$ cat src/rtl/lsu_ctrl.sv
// lsu_ctrl: RV32I load/store sequencer for a word-wide data memory.
// Misaligned accesses that straddle a word boundary are split into two cycles.
module lsu_ctrl #(
  parameter int unsigned N = 9
) (
  input  logic         i_clk,
  input  logic         i_reset,
  input  logic         i_req,
  input  logic         i_we,
  input  logic [2:0]   i_funct3,
  input  logic [31:0]  i_addr,
  input  logic [31:0]  i_wdata,
  output logic         o_ready,
  output logic         o_valid,
  output logic [31:0]  o_rdata,
  output logic         o_err,
  output logic [N-1:0] o_mem_addr,
  output logic [31:0]  o_mem_wdata,
  output logic [3:0]   o_mem_bmask,
  output logic         o_mem_wren,
  input  logic [31:0]  i_mem_rdata
);

  typedef enum logic [1:0] {IDLE, ACC0, ACC1, DONE} state_t;

  state_t       r_state;
  state_t       w_next;

  logic         r_we;
  logic [2:0]   r_funct3;
  logic [1:0]   r_off;
  logic [N-1:0] r_w;
  logic [31:0]  r_wdata;
  logic [31:0]  r_rd0;
  logic [31:0]  r_rd1;
  logic         r_err;

  logic         w_accept;
  logic         w_req_legal;
  logic [2:0]   w_size;
  logic [3:0]   w_mask;
  logic         w_split;
  logic [7:0]   w_mask8;
  logic [63:0]  w_lane_data;
  logic [31:0]  w_raw;
  logic [31:0]  w_load;
  logic         w_unused;

  function automatic logic is_legal(input logic we, input logic [2:0] f3);
    if (we)
      return (f3 == 3'b000) || (f3 == 3'b001) || (f3 == 3'b010);
    return (f3 == 3'b000) || (f3 == 3'b001) || (f3 == 3'b010) ||
           (f3 == 3'b100) || (f3 == 3'b101);
  endfunction

  assign w_unused    = ^i_addr[31:N+2];
  assign w_accept    = (r_state == IDLE) && i_req;
  assign w_req_legal = is_legal(i_we, i_funct3);

  always_comb begin
    w_size = 3'd4;
    w_mask = 4'b1111;
    case (r_funct3[1:0])
      2'b00: begin
        w_size = 3'd1;
        w_mask = 4'b0001;
      end
      2'b01: begin
        w_size = 3'd2;
        w_mask = 4'b0011;
      end
      default: begin
        w_size = 3'd4;
        w_mask = 4'b1111;
      end
    endcase
  end

  assign w_split = ({1'b0, r_off} + w_size) > 3'd4;

  // One 8-lane / 64-bit shift covers both halves: low half goes to word w,
  // high half to word w+1, which equals the >>(4-off) form for the second cycle.
  assign w_mask8     = {4'b0000, w_mask} << r_off;
  assign w_lane_data = {32'b0, r_wdata} << {r_off, 3'b000};
  assign w_raw       = 32'({r_rd1, r_rd0} >> {r_off, 3'b000});

  always_comb begin
    w_load = w_raw;
    case (r_funct3)
      3'b000:  w_load = {{24{w_raw[7]}}, w_raw[7:0]};
      3'b001:  w_load = {{16{w_raw[15]}}, w_raw[15:0]};
      3'b100:  w_load = {24'b0, w_raw[7:0]};
      3'b101:  w_load = {16'b0, w_raw[15:0]};
      default: w_load = w_raw;
    endcase
  end

  always_ff @(posedge i_clk) begin
    if (i_reset)
      r_state <= IDLE;
    else
      r_state <= w_next;
  end

  always_comb begin
    w_next = r_state;
    case (r_state)
      IDLE: begin
        if (w_accept)
          w_next = w_req_legal ? ACC0 : DONE;
      end
      ACC0:    w_next = w_split ? ACC1 : DONE;
      ACC1:    w_next = DONE;
      DONE:    w_next = IDLE;
      default: w_next = IDLE;
    endcase
  end

  // rd1 is cleared on accept so a non-split load contributes nothing from it.
  always_ff @(posedge i_clk) begin
    if (i_reset) begin
      r_we     <= 1'b0;
      r_funct3 <= '0;
      r_off    <= '0;
      r_w      <= '0;
      r_wdata  <= '0;
      r_rd0    <= '0;
      r_rd1    <= '0;
      r_err    <= 1'b0;
    end else begin
      if (w_accept) begin
        r_we     <= i_we;
        r_funct3 <= i_funct3;
        r_off    <= i_addr[1:0];
        r_w      <= i_addr[N+1:2];
        r_wdata  <= i_wdata;
        r_rd0    <= '0;
        r_rd1    <= '0;
        r_err    <= ~w_req_legal;
      end
      if ((r_state == ACC0) && !r_we)
        r_rd0 <= i_mem_rdata;
      if ((r_state == ACC1) && !r_we)
        r_rd1 <= i_mem_rdata;
    end
  end

  always_comb begin
    o_ready     = 1'b0;
    o_valid     = 1'b0;
    o_rdata     = '0;
    o_err       = 1'b0;
    o_mem_addr  = '0;
    o_mem_wdata = '0;
    o_mem_bmask = '0;
    o_mem_wren  = 1'b0;
    case (r_state)
      IDLE: o_ready = 1'b1;
      ACC0: begin
        o_mem_addr  = r_w;
        o_mem_bmask = w_mask8[3:0];
        o_mem_wdata = w_lane_data[31:0];
        o_mem_wren  = r_we;
      end
      ACC1: begin
        o_mem_addr  = r_w + N'(1);
        o_mem_bmask = w_mask8[7:4];
        o_mem_wdata = w_lane_data[63:32];
        o_mem_wren  = r_we;
      end
      DONE: begin
        o_valid = 1'b1;
        o_err   = r_err;
        o_rdata = (!r_we && !r_err) ? w_load : '0;
      end
      default: ;
    endcase
  end

endmodule

$ cat config.mk
export PLATFORM = asap7
export DESIGN_NAME = lsu_ctrl
export DESIGN_NICKNAME = d
export VERILOG_FILES = /design/src/rtl/lsu_ctrl.sv
export SDC_FILE = /design/constraint.sdc
export NUM_CORES = 1
export LEC_CHECK = 0
export ABC_AREA = 1
export BUFFER_PORTS_ARGS = -buffer_cell BUFx2_ASAP7_75t_R
export CORE_MARGIN = 2
export CORE_UTILIZATION = 45
export CORNER = TC
export DETAILED_ROUTE_END_ITERATION = 8
export PLACE_DENSITY = 0.76
export SLEW_MARGIN = 25
export SYNTH_ARGS = -nofsm -noshare
export SYNTH_HDL_FRONTEND = slang
export SYNTH_SLANG_ARGS = --single-unit
$ cat constraint.sdc
# times in ps, capacitances in fF
create_clock -name i_clk -period 220 [get_ports i_clk]
set_input_delay 22 -clock i_clk [delete_from_list [all_inputs] [get_ports i_clk]]
set_output_delay 22 -clock i_clk [all_outputs]
set_load 1 [all_outputs]
* After elaboration in Yosys (flattened, before gate mapping)
Index checks and enable logic that the tools add are counted.
Storage, ports and cells: flip-flop bits (word level) 114, input bits 103, output and inout port bits 81, logic and storage cells 67
Operators by class: $add $sub $neg 2, order comparisons 1, equal/unequal tests 12, shift-type cells 3, multiplexer cells 22, bitwise gates (word level) 1, reductions and logical operators 17
Operators with widths (number):
- $mux W32 | 5
- $pmux W32 S4 | 1
- $pmux W32 S2 | 1
- $shl A32 B5 Y64 | 1
- $shr A64 B5 Y32 | 1
- $pmux W9 S2 | 1
- $pmux W4 S2 | 2
- $eq A3 B3 Y1 const B | 4
- $add A9 B1 Y9 const B | 1
- $mux W1 | 8
- $pmux W2 S4 | 1
- $shl A4 B2 Y8 | 1
- $eq A3 B1 Y1 const B | 2
- $logic_not A3 Y1 | 2
- $pmux W3 S2 | 1
- $eq A2 B1 Y1 const B | 2
- $eq A2 B2 Y1 const B | 2
- $logic_and A1 B1 Y1 | 4
- $logic_not A2 Y1 | 2
- $logic_or A1 B1 Y1 | 4
- $mux W2 | 2
- $reduce_bool A2 Y1 | 2
- $add A2 B3 Y3 | 1
- $eq A3 B2 Y1 const B | 1
- 5 further kinds | 6

* Logic depth before layout (Yosys ltp)
Gate-level depths: netlist of run 1.
word-level depth 9, gate-level depth with buffers 9, mapped depth without buffers 7

* Worst setup path before layout of run 1
Ideal clock, no wire load.
path kind register to output, from register r_off[0], to output o_rdata[21], arrival 217.9 ps, data required time 198.0 ps, slack -19.9 ps, cell stages (with the launch flop) 10, buffers on the path 3, cells stage by stage DFFHQNx1 BUFx6f INVx4 BUFx6f NOR2x2 OAI21x1 AOI21x1 NOR2x2 BUFx6f AOI21x1
On the way: word-level cells in the longest chain between the ends 4
RTL lines:
- from (decl) | RTL line 31 | logic [1:0] r_off;
- from (signal assigned) | RTL line 134 | r_off <= i_addr[1:0];
- $shr A64 B5 Y32 | RTL line 85 | assign w_raw = 32'({r_rd1, r_rd0} >> {r_off, 3'b000});
- $pmux W32 S4 | RTL line 89 | case (r_funct3)
- $mux W32 | RTL line 174 | o_rdata = (!r_we && !r_err) ? w_load : '0;
- $mux W32 | RTL line 157 | case (r_state)
- to (decl) | RTL line 15 | output logic [31:0] o_rdata,
Every way passes these cells.

* Worst setup path in the final report of run 1
from register r_off[0], to output o_mem_wdata[6]
On the way: word-level cells in the longest chain between the ends 2
RTL lines:
- $shl A32 B5 Y64 | RTL line 84 | assign w_lane_data = {32'b0, r_wdata} << {r_off, 3'b000};
- $pmux W32 S2 | RTL line 157
- to (decl) | RTL line 18 | output logic [31:0] o_mem_wdata,
Every way passes these cells.

==> out/metrics.csv, run 1 <==
stage;metric;value;unit
run_status;status;finished, violations left;
run_status;failed_checks;setup timing;
layout;final_design_area_no_fill;156;um^2
timing;rsz0062_at_grt;true;
power;peakVddDrop;4490;uV
placement;io_buffer_count;162;
placement;globalplace.congestion;0.577;
timing;tightest_slew;180;ps
detailed_routing;via_per_inst;7.06;
power;p_leak;167;nW
hold_path;whs_path_depth;4;
detailed_routing;m4_length;343;um
placement;place_area;129;um^2
timing;finalMaxSlewViolations;0;
flow_run;cap_violations;0;
global_routing;grt_pass1_wl;4750;um
floorplan;start_util;0.463;
logic_synthesis;synth_area;108;um^2
logic_synthesis;synth_nets;985;
logic_synthesis;syn_inst;882;
global_routing;grtUsageTotal;0.0952;
setup_path;rr_worst_depth;9;
logic_synthesis;synth_top_cell_area_share;0.286;
setup_path;crit_type;reg2out;
layout;nNetsFinal;1388;
logic_synthesis;yosys_most_used_dff;DFFHQNx1;
detailed_routing;m2_length;1210;um
layout;antennaDiodeCount;0;
setup_path;r2r_slack;-62;ps
setup_path;critical_path.max_fanout;14;
cts;cts_max_level;3;
floorplan;die_area;380;um^2
logic_synthesis;yosys_register_bits;106;
hold_path;hp-class;in2reg;
cts;clock-sinks;106;
layout;final_cells;1402;
detailed_routing;drc_errors;0;
setup_path;r2r_start;r_state[1];
timing;post-route-period-util;1.59;
cts;numCtsBuffers;9;
cts;clockBufferDepth;2;
detailed_routing;num_vias;9896;
layout;final_core_util;0.666;
logic_synthesis;synthTopCellsByArea;DFFHQNx1 29%, AOI21x1 9.4%, OA21x2 8.8%;
timing;hold_viol;0;
global_routing;grt-ovfl-total;0;
timing;max_freq;2.85;GHz
setup_path;required;198;ps
timing;maxSlewHeadroom;0.436;
floorplan;num_rows;56;
cts;root_buffer;BUFx4;
setup_path;worstReg2RegEnd;r_wdata[6];
floorplan;core;234;um^2
timing;fin_ws;-131;ps
timing;finalSetupViolCount;187;
logic_synthesis;synth.distinct_cells;35;
logic_synthesis;ys_seq_area_frac;0.286;
logic_synthesis;yosysTopAreaCell;DFFHQNx1;
logic_synthesis;avgSynthCellArea;0.123;um^2
setup_path;cp-end-kind;output pin;
power;power.density;12500;mW/mm^2
global_routing;grt_pass1_vias;8890;
cts;clk_pin_slew;36;ps
timing;period_needed;351;ps
logic_synthesis;yosys-top-cells-count;106 x DFFHQNx1, 93 x OA21x2, 87 x AOI21x1;
hold_path;min_from;i_addr[1];
timing;hold_ws;2.33;ps
hold_path;min_to;r_off[1];
floorplan;die_h;19.5;um
detailed_routing;wl_per_cell;2.32;um
detailed_routing;wl;3250;um
setup_path;critPathLaunchType;register;
layout;drive_gt1_frac;0.562;
detailed_routing;ant_nets;0;
cts;cts_tree;done;
placement;place_inst;1188;
cts;worstSkewPairLatency;69;ps
placement;dp_hpwl;2190;um
layout;fillers;1048;
logic_synthesis;yosys_warnings;1;
timing;setup_tns;-14313;ps
timing;finClkSkew;4.71;ps
floorplan;die_w;19.5;um
detailed_routing;m3_length;1550;um
detailed_routing;firstDrtPassIters;4;
floorplan;ios;184;
logic_synthesis;async_reset_ff_frac;0;
layout;syn2layout_area_growth;43.9;%
detailed_routing;drt_iter0_drc;166;
logic_synthesis;synth_most_common_cell;DFFHQNx1;
setup_path;worstPathArrival;329;ps
global_routing;grt_max_degree;51;
cell usage in the layout (no fill, tap or decap), drive strengths merged, types with 3 or more instances in the layout:
cell type    n
AND2        27
AOI211      16
AO32         3
BUF        479
OR2          7
NAND2       69
AOI21       87
OR3         29
OA211       12
AO22        16
OA21        93
DFFHQN     106
AO21        63
AND3         6
OAI21       50
INV         87
AOI22       34
NOR2        99
repair_timing:
item | 4_1_cts | 5_1_grt
pin swaps | 72 | 42
gates resized for setup | 177 | 56
setup endpoints to repair | 175 | 187
cloned | 21 | 6
setup buffers | 21 | 12
hold endpoints to repair | 106 | 13
hold buffers | 131 | 13
logic make-up after synthesis:
family,synth area share
AOI/OAI and AO/OA,0.397
DFF,0.286
buffers and inverters,0.100
xor gates and xnor gates,0.00148
and+or+nand+nor,0.215
critical path, stage by stage (launching register included):
cell and delay [ps]:
DFFHQNx3 89, BUFx12f 30, BUFx6f 25, BUFx6f 24, NOR2x1 16, OA21x2 26, OAI21x1 12, OAI21x1 10
BUFx2 23
through the flow:
step	power, mW	setup WS, ps
3_3_place_gp	1.39	-47.8
2_1_floorplan	1.23	-17.1
5_1_grt	1.98	-141
6_report	1.94	-131
3_5_place_dp	1.40	-50.3
4_1_cts	1.87	-126
metal layers:
layer,part of all wire,vias to the layer above,global-route usage
M2,0.37,5288,0.226
M3,0.48,684,0.184
M4,0.11,128,0.0249
M6,0,0,0
M7,0,-,0
M5,0.044,0,0.0290
M1,-,3796,-
how the worst max path moves through the flow:
stage / startpoint / end / slack, ps
floorplan: r_off[0] / o_rdata[21] / -17
global placement: r_off[0] / o_mem_wdata[3] / -48
detailed placement: r_off[0] / o_mem_wdata[3] / -50
CTS: r_off[0] / o_mem_wdata[6] / -126
global route: r_off[0] / o_rdata[16] / -141
finish: r_off[0] / o_mem_wdata[6] / -131
power by group:
part,leakage [nW],internal (mW),switching [mW]
clock,2.27,0.114,0.229
sequential,23.9,0.645,0.0526
combinational,140,0.460,0.438
total,167,1.22,0.719
state kept, by name, summed over array words and instances, names as in the netlist:
name and flops:
r_rd0 32, r_funct3 3, r_rd1 24, r_off 2, r_state 2, r_err 1, r_wdata 32, r_w 9
r_we 1
final cells by class:
class | instances | area, um^2 | area share
clock buffer | 10 | 1.12 | 0.00722
clock inverter | 6 | 0.904 | 0.00581
inverter | 82 | 3.83 | 0.0246
multi-input combinational | 617 | 69.2 | 0.444
sequential | 106 | 31.0 | 0.199
tap | 112 | 3.27 | 0.0210
timing repair buffer | 469 | 46.3 | 0.298
Note: power is estimated with default switching activity, not from simulation.
==> run 2, diff against run 1 <==
- CORE_UTILIZATION: 45 -> 35
- PLACE_DENSITY: 0.76 -> 0.63
==> run 2 against run 1 <==
  * The flow still finishes with violations (setup timing)
  * Flip-flop and latch count did not move
  * Clock skew decreased by 0.80 ps
  * Cell area decreased by 0.41%
  * Via count is 0.40% lower
  * First-iteration DRC count decreased by 13%
  * Largest power group unchanged
==> out/metrics.csv, run 2 (synthesis gave the netlist of run 1 again) <==
stage;metric;value;unit;change
run_status;status;finished, violations left;;
run_status;failed_checks;setup timing;;
cts;clk_pin_slew;34;ps;-2 ps
timing;max_freq;2.85;GHz;about the same
layout;syn2layout_area_growth;43.3;%;
global_routing;grtUsageTotal;0.0874;;-0.00783
setup_path;cpPeakStageDelay;88;ps;about the same
timing;finalSetupViolCount;186;;-0.53%
setup_path;crit_buf_inv;3;;-1
placement;globalplace.congestion;0.567;;-1.6%
cts;worstSkewPairLatency;70;ps;about the same
layout;final_common_cell;BUFx2;;
detailed_routing;wl;3390;um;+4.5%
floorplan;start_util;0.358;;-0.105
power;power.density;12500;mW/mm^2;+0.39%
hold_path;whs_path_depth;5;;+1
detailed_routing;ant_nets;0;;unchanged
detailed_routing;num_vias;9856;;-0.40%
detailed_routing;wl_per_cell;2.36;um;+1.9%
power;report.power.total;1.94;mW;about the same
detailed_routing;m2_length;1260;um;+4.1%
timing;post-route-period-util;1.59;;about the same
power;p_int;1.24;mW;+2.2%
detailed_routing;drt_iter0_drc;145;;-13%
timing;period_needed;351;ps;-0.200 ps
placement;dp_hpwl;2370;um;+8.2%
setup_path;critPathLaunchType;register;;
setup_path;cp_cell_sequence;BUFx6f -> NOR2x1 -> OAI21x1 -> AOI21x1 -> NOR2x2 -> BUFx4f -> AOI21x1 -> BUFx2;;
setup_path;worstPathArrival;329;ps;about the same
setup_path;r2r_slack;-56;ps;+6 ps
layout;final_core_util;0.512;;-0.154
power;p_sw_frac;0.357;;-0.0138
cts;clockBufferDepth;2;;unchanged
detailed_routing;via_per_inst;6.85;;-2.9%
floorplan;core;302;um^2;+29%
power;p_sw;692;uW;-3.7%
floorplan;ios;184;;unchanged
flow_run;cap_violations;0;;unchanged
timing;fin_ws;-131;ps;+0.200 ps
setup_path;path_common_cell;AOI21x1;;
setup_path;required;198;ps;about the same
detailed_routing;drc_errors;0;;unchanged
timing;maxSlewHeadroom;0.617;;+0.181
setup_path;critical_path.max_fanout;5;;-9
setup_path;crit_slowest_cell;DFFHQNx3;;
setup_path;rr_worst_depth;9;;unchanged
cts;clock-sinks;106;;unchanged
floorplan;die_h;21.6;um;+11%
floorplan;die_w;21.6;um;+11%
detailed_routing;firstDrtPassIters;4;;unchanged
timing;setup_tns;-13464;ps;+848 ps
power;share_comb_of_total_power;0.455;;-0.008
timing;finClkSkew;3.92;ps;-0.796 ps
setup_path;critical-path-top-delay-family;flip-flops;;
layout;reg_top3;r_rd0 (32), r_wdata (32), r_rd1 (24);;
timing;hold_viol;0;;unchanged
timing;finalMaxSlewViolations;0;;unchanged
layout;antennaDiodeCount;0;;unchanged
layout;drive_gt1_frac;0.563;;+0.00134
global_routing;grt-ovfl-total;0;;unchanged
setup_path;crit_type;reg2out;;
floorplan;num_rows;64;;+14%
detailed_routing;m3_length;1660;um;+7.3%
global_routing;grt_pass1_vias;9190;;+3.4%
setup_path;cp-end-kind;output pin;;
setup_path;critical_path_depth;8;;unchanged
power;p_leak;161;nW;-3.1%
global_routing;grt_max_degree;48;;-5.9%
detailed_routing;m4_length;361;um;+5.2%
timing;rsz0062_at_grt;true;;
cts;cts_tree;done;;
power;p_seq_frac;0.357;;-0.003
cts;cts_max_level;3;;unchanged
cts;root_buffer;BUFx4;;
power;peakVddDrop;4470;uV;-0.50%
cts;numCtsBuffers;9;;unchanged
global_routing;grt_pass1_wl;5100;um;+7.2%
floorplan;die_area;465;um^2;+22%
timing;tightest_slew;122;ps;-58.0 ps
placement;io_buffer_count;162;;unchanged
layout;layout_common_cells;302 x BUFx2, 103 x DFFHQNx1, 97 x BUFx3, 93 x OA21x2, 87 x AOI21x1;;
hold_path;hp-class;in2reg;;
layout;nNetsFinal;1408;;+1.4%
power;power_frac_clock;0.188;;+0.011
run 2: cell count changes in the layout (fill, tap and decap cells not counted), sizes merged:
cell,delta
BUF,+22
INV,-1
CKINVDC,-1
run 2: worst paths after layout:
| path | start | to |
|---|---|---|
| min | i_mem_rdata[22] | r_rd0[22] |
| max | r_off[0] | o_rdata[20] |
| max reg2reg | r_state[1] | r_rd1[17] |
| min reg2reg | r_err | r_err |
run 2: per-stage QoR:
step,hold WS [ps],setup slack (ps),instance area (um^2),instances
global route,-0.0110,-148,155,1438
detailed placement,49.6,-48.7,129,1209
CTS,0.458,-133,152,1422
global placement,49.3,-45.4,129,1209
floorplan,28.6,-17.1,109,882
finish,4.78,-131,155,1438
run 2: metal layers:
layer,part of all wire,track usage,up-vias
M7,0,0,-
M4,0.11,0.0291,82
M2,0.37,0.192,5415
M5,0.032,0.0205,0
M6,0,0,0
M3,0.49,0.181,523
M1,-,-,3836
run 2: cell type report:
cell class              instances  area [um^2]
clock buffers                  12         1.68
clock inverters                 4        0.350
fillers                      1586          147
inverters                      82         3.82
multi-input cells             617         68.2
flip-flops and latches        106         31.0
well taps                     128         3.73
repair buffers                489         46.2
run 2: worst register-to-register path: cells and delay by family (launching register included):
kind                   cells  stage delay (ps)
DFF                        1               73
and+or+nand+nor            3               70
AOI/OAI and AO/OA          1               13
buffers and inverters      5              107
run 2: power groups by stage:
| stage | sequential, mW | combinational (mW) | clock (mW) |
|---|---|---|---|
| CTS | 0.691 | 0.847 | 0.370 |
| detailed placement | 0.715 | 0.684 | 0 |
| finish | 0.692 | 0.882 | 0.364 |
| floorplan | 0.707 | 0.523 | 0 |
| global placement | 0.715 | 0.681 | 0 |
| global route | 0.695 | 0.918 | 0.386 |
run 2: timing repair:
item	4_1_cts	5_1_grt
resized for setup	134	33
hold buffers	161	5
pin swaps	46	14
endpoints found under the hold margin	106	5
setup buffers	18	12
gates cloned	21	2
endpoints found under the setup margin	180	186
==> run 3, diff against run 2 <==
- CELL_PAD_IN_SITES_DETAIL_PLACEMENT: default -> 0
- CELL_PAD_IN_SITES_GLOBAL_PLACEMENT: default -> 2
- CORE_UTILIZATION: 35 -> 32
- PLACE_DENSITY: 0.63 -> 0.83
==> run 3 against run 2 <==
  * The run still ends with setup timing unresolved
  * First-iteration DRC count is 14% lower
  * Maximum frequency is 0.20% higher
  * Global-route usage decreased by 0.83 points
  * Sequential share of layout area fell by 0.23 points
  * Die area increased by 7.6%
  * Clock power down 4%
  * Flip-flop and latch count is the same
  * Critical path depth stayed put
  * Worst setup slack better by 0.70 ps
  * Cell area increased by 1.1%
  * Largest power group unchanged
==> out/metrics.csv, run 3 (synthesis gave the netlist of run 1 again) <==
stage;metric;value;unit;change
run_status;failed_checks;setup timing;;
floorplan;num_rows;67;;+4.7%
floorplan;core;331;um^2;+9.5%
detailed_routing;wl_per_cell;2.38;um;+0.89%
setup_path;rr_worst_depth;13;;+4
layout;final_common_cell;BUFx2;;
setup_path;r2r_slack;-92;ps;-36 ps
hold_path;min_from;i_mem_rdata[0];;
timing;finalSetupViolCount;187;;+0.54%
floorplan;start_util;0.326;;-0.0311
run_status;status;finished, violations left;;
setup_path;r2r_start;r_state[0];;
detailed_routing;m2_length;1350;um;+6.9%
layout;antennaDiodeCount;0;;unchanged
detailed_routing;via_per_inst;6.68;;-2.5%
timing;finClkSkew;5.07;ps;+1.15 ps
layout;syn2layout_area_growth;45.0;%;
power;peakVddDrop;6230;uV;+39%
power;report.power.total;1.94;mW;+0.18%
hold_path;whs_path_depth;5;;unchanged
flow_run;cap_violations;0;;unchanged
placement;globalplace.congestion;0.568;;about the same
global_routing;grt_pass1_vias;8916;;-3.0%
cts;worstSkewPairLatency;69;ps;about the same
placement;dp_slack;-52.0;ps;-3.32 ps
setup_path;critical_path.max_fanout;5;;unchanged
layout;final_core_util;0.473;;-0.0393
placement;place_inst;1218;;+0.74%
layout;final_design_area_no_fill;157;um^2;+1.1%
detailed_routing;firstDrtPassIters;4;;unchanged
cts;cts_max_level;3;;unchanged
power;power.density;12400;mW/mm^2;-0.94%
detailed_routing;drt_iter0_drc;125;;-14%
layout;final_cells;1443;;+0.35%
placement;dp_hpwl;2440;um;+3.2%
layout;reg_top3;r_rd0 (32), r_wdata (32), r_rd1 (24);;
cts;cts_tree;done;;
global_routing;grtUsageTotal;0.0791;;-0.00833
global_routing;grt_max_degree;25;;-48%
timing;maxSlewHeadroom;0.750;;+0.133
detailed_routing;wl;3440;um;+1.2%
timing;tightest_slew;80.0;ps;-42.4 ps
cts;clockBufferDepth;2;;unchanged
setup_path;worstPathArrival;328;ps;about the same
timing;fin_ws;-130;ps;+0.695 ps
detailed_routing;ant_nets;0;;unchanged
hold_path;min_to;r_rd0[0];;
layout;layout_common_cells;272 x BUFx2, 125 x BUFx3, 104 x DFFHQNx1, 93 x OA21x2, 87 x AOI21x1;;
floorplan;ios;184;;unchanged
placement;place_area;130;um^2;+0.74%
global_routing;grt-ovfl-total;0;;unchanged
layout;nNetsFinal;1407;;-0.071%
setup_path;required;198;ps;about the same
placement;io_buffer_count;162;;unchanged
layout;drive_gt1_frac;0.560;;-0.00339
power;p_leak;166;nW;+3.0%
cts;root_buffer;BUFx4;;
floorplan;die_h;22.4;um;+3.7%
timing;period_needed;350;ps;-0.695 ps
setup_path;critPathLaunchType;register;;
setup_path;crit_type;reg2out;;
floorplan;die_area;501;um^2;+7.6%
detailed_routing;m3_length;1690;um;+1.7%
floorplan;die_w;22.4;um;+3.7%
cts;numCtsBuffers;9;;unchanged
setup_path;cp-end-kind;output pin;;
timing;rsz0062_at_grt;true;;
timing;hold_ws;4.72;ps;-0.0598 ps
timing;hold_viol;0;;unchanged
timing;setup_tns;-17060;ps;-3596 ps
timing;max_freq;2.86;GHz;+0.20%
detailed_routing;m4_length;289;um;-20%
setup_path;cp-startpoint;r_off[0];;
timing;post-route-period-util;1.59;;-0.00316
cts;clock-sinks;106;;unchanged
cts;clk_pin_slew;34;ps;about the same
hold_path;hp-class;in2reg;;
setup_path;worstReg2RegEnd;r_rd0[14];;
global_routing;grt_pass1_wl;5040;um;-1.0%
timing;finalMaxSlewViolations;0;;unchanged
detailed_routing;top_layer_used;M5;;
detailed_routing;num_vias;9639;;-2.2%
detailed_routing;drc_errors;0;;unchanged
-- run 3: cell types whose count changed in the layout (fill, tap and decap cells not counted), moves of 3 or more --
| cell | previous run | this run |
|---|---|---|
| BUFx16f | 0 | 3 |
| NAND2x1 | 49 | 54 |
| NAND2x2 | 20 | 14 |
| BUFx4f | 5 | 1 |
| INVx3 | 3 | 6 |
| BUFx2 | 302 | 272 |
| BUFx3 | 97 | 125 |
-- run 3: worst max-delay path by stage --
stage          slack (ps)              end
2_1_floorplan         -17      o_rdata[21]
4_1_cts              -130      o_rdata[20]
3_5_place_dp          -52      o_rdata[24]
3_3_place_gp          -48  o_mem_wdata[23]
5_1_grt              -144      o_rdata[24]
6_report             -130      o_rdata[24]
-- run 3: critical path, stage by stage (launching register included) --
cell and delay, ps:
DFFHQNx3 89, BUFx6f 31, NOR2x2 13, OAI21x1 16, AOI21x1 25, NOR2x2 22, BUFx6f 25, AOI21x1 14
BUFx3 21
-- run 3: where the power goes --
part / switching (mW) / total (mW) / internal (mW)
sequential: 0.0464 / 0.691 / 0.645
combinational: 0.440 / 0.900 / 0.460
clock: 0.215 / 0.350 / 0.135
total: 0.701 / 1.94 / 1.24
-- run 3: repair_timing --
item | in CTS | in global routing
resized for setup | 125 | 60
setup buffers | 21 | 13
cloned | 10 | 10
endpoints found under the hold margin | 106 | 12
setup endpoints to repair | 185 | 185
pin swaps | 36 | 48
hold buffers | 146 | 12
-- run 3: layout make-up --
cell class	instances	area [um^2]
tap	134	3.91
fill	1784	174
timing repair buffer	489	47.8
multi-input combinational	616	68.0
sequential	106	31.0
clock buffer	10	1.36
inverter	82	3.86
clock inverter	6	0.758
-- run 3: layer usage --
| layer | GRT usage | up-vias |
|---|---|---|
| M4 | 0.0251 | 93 |
| M1 | - | 3833 |
| M2 | 0.178 | 5222 |
| M7 | 0 | - |
| M6 | 0 | 0 |
| M3 | 0.161 | 491 |
| M5 | 0.0182 | 0 |
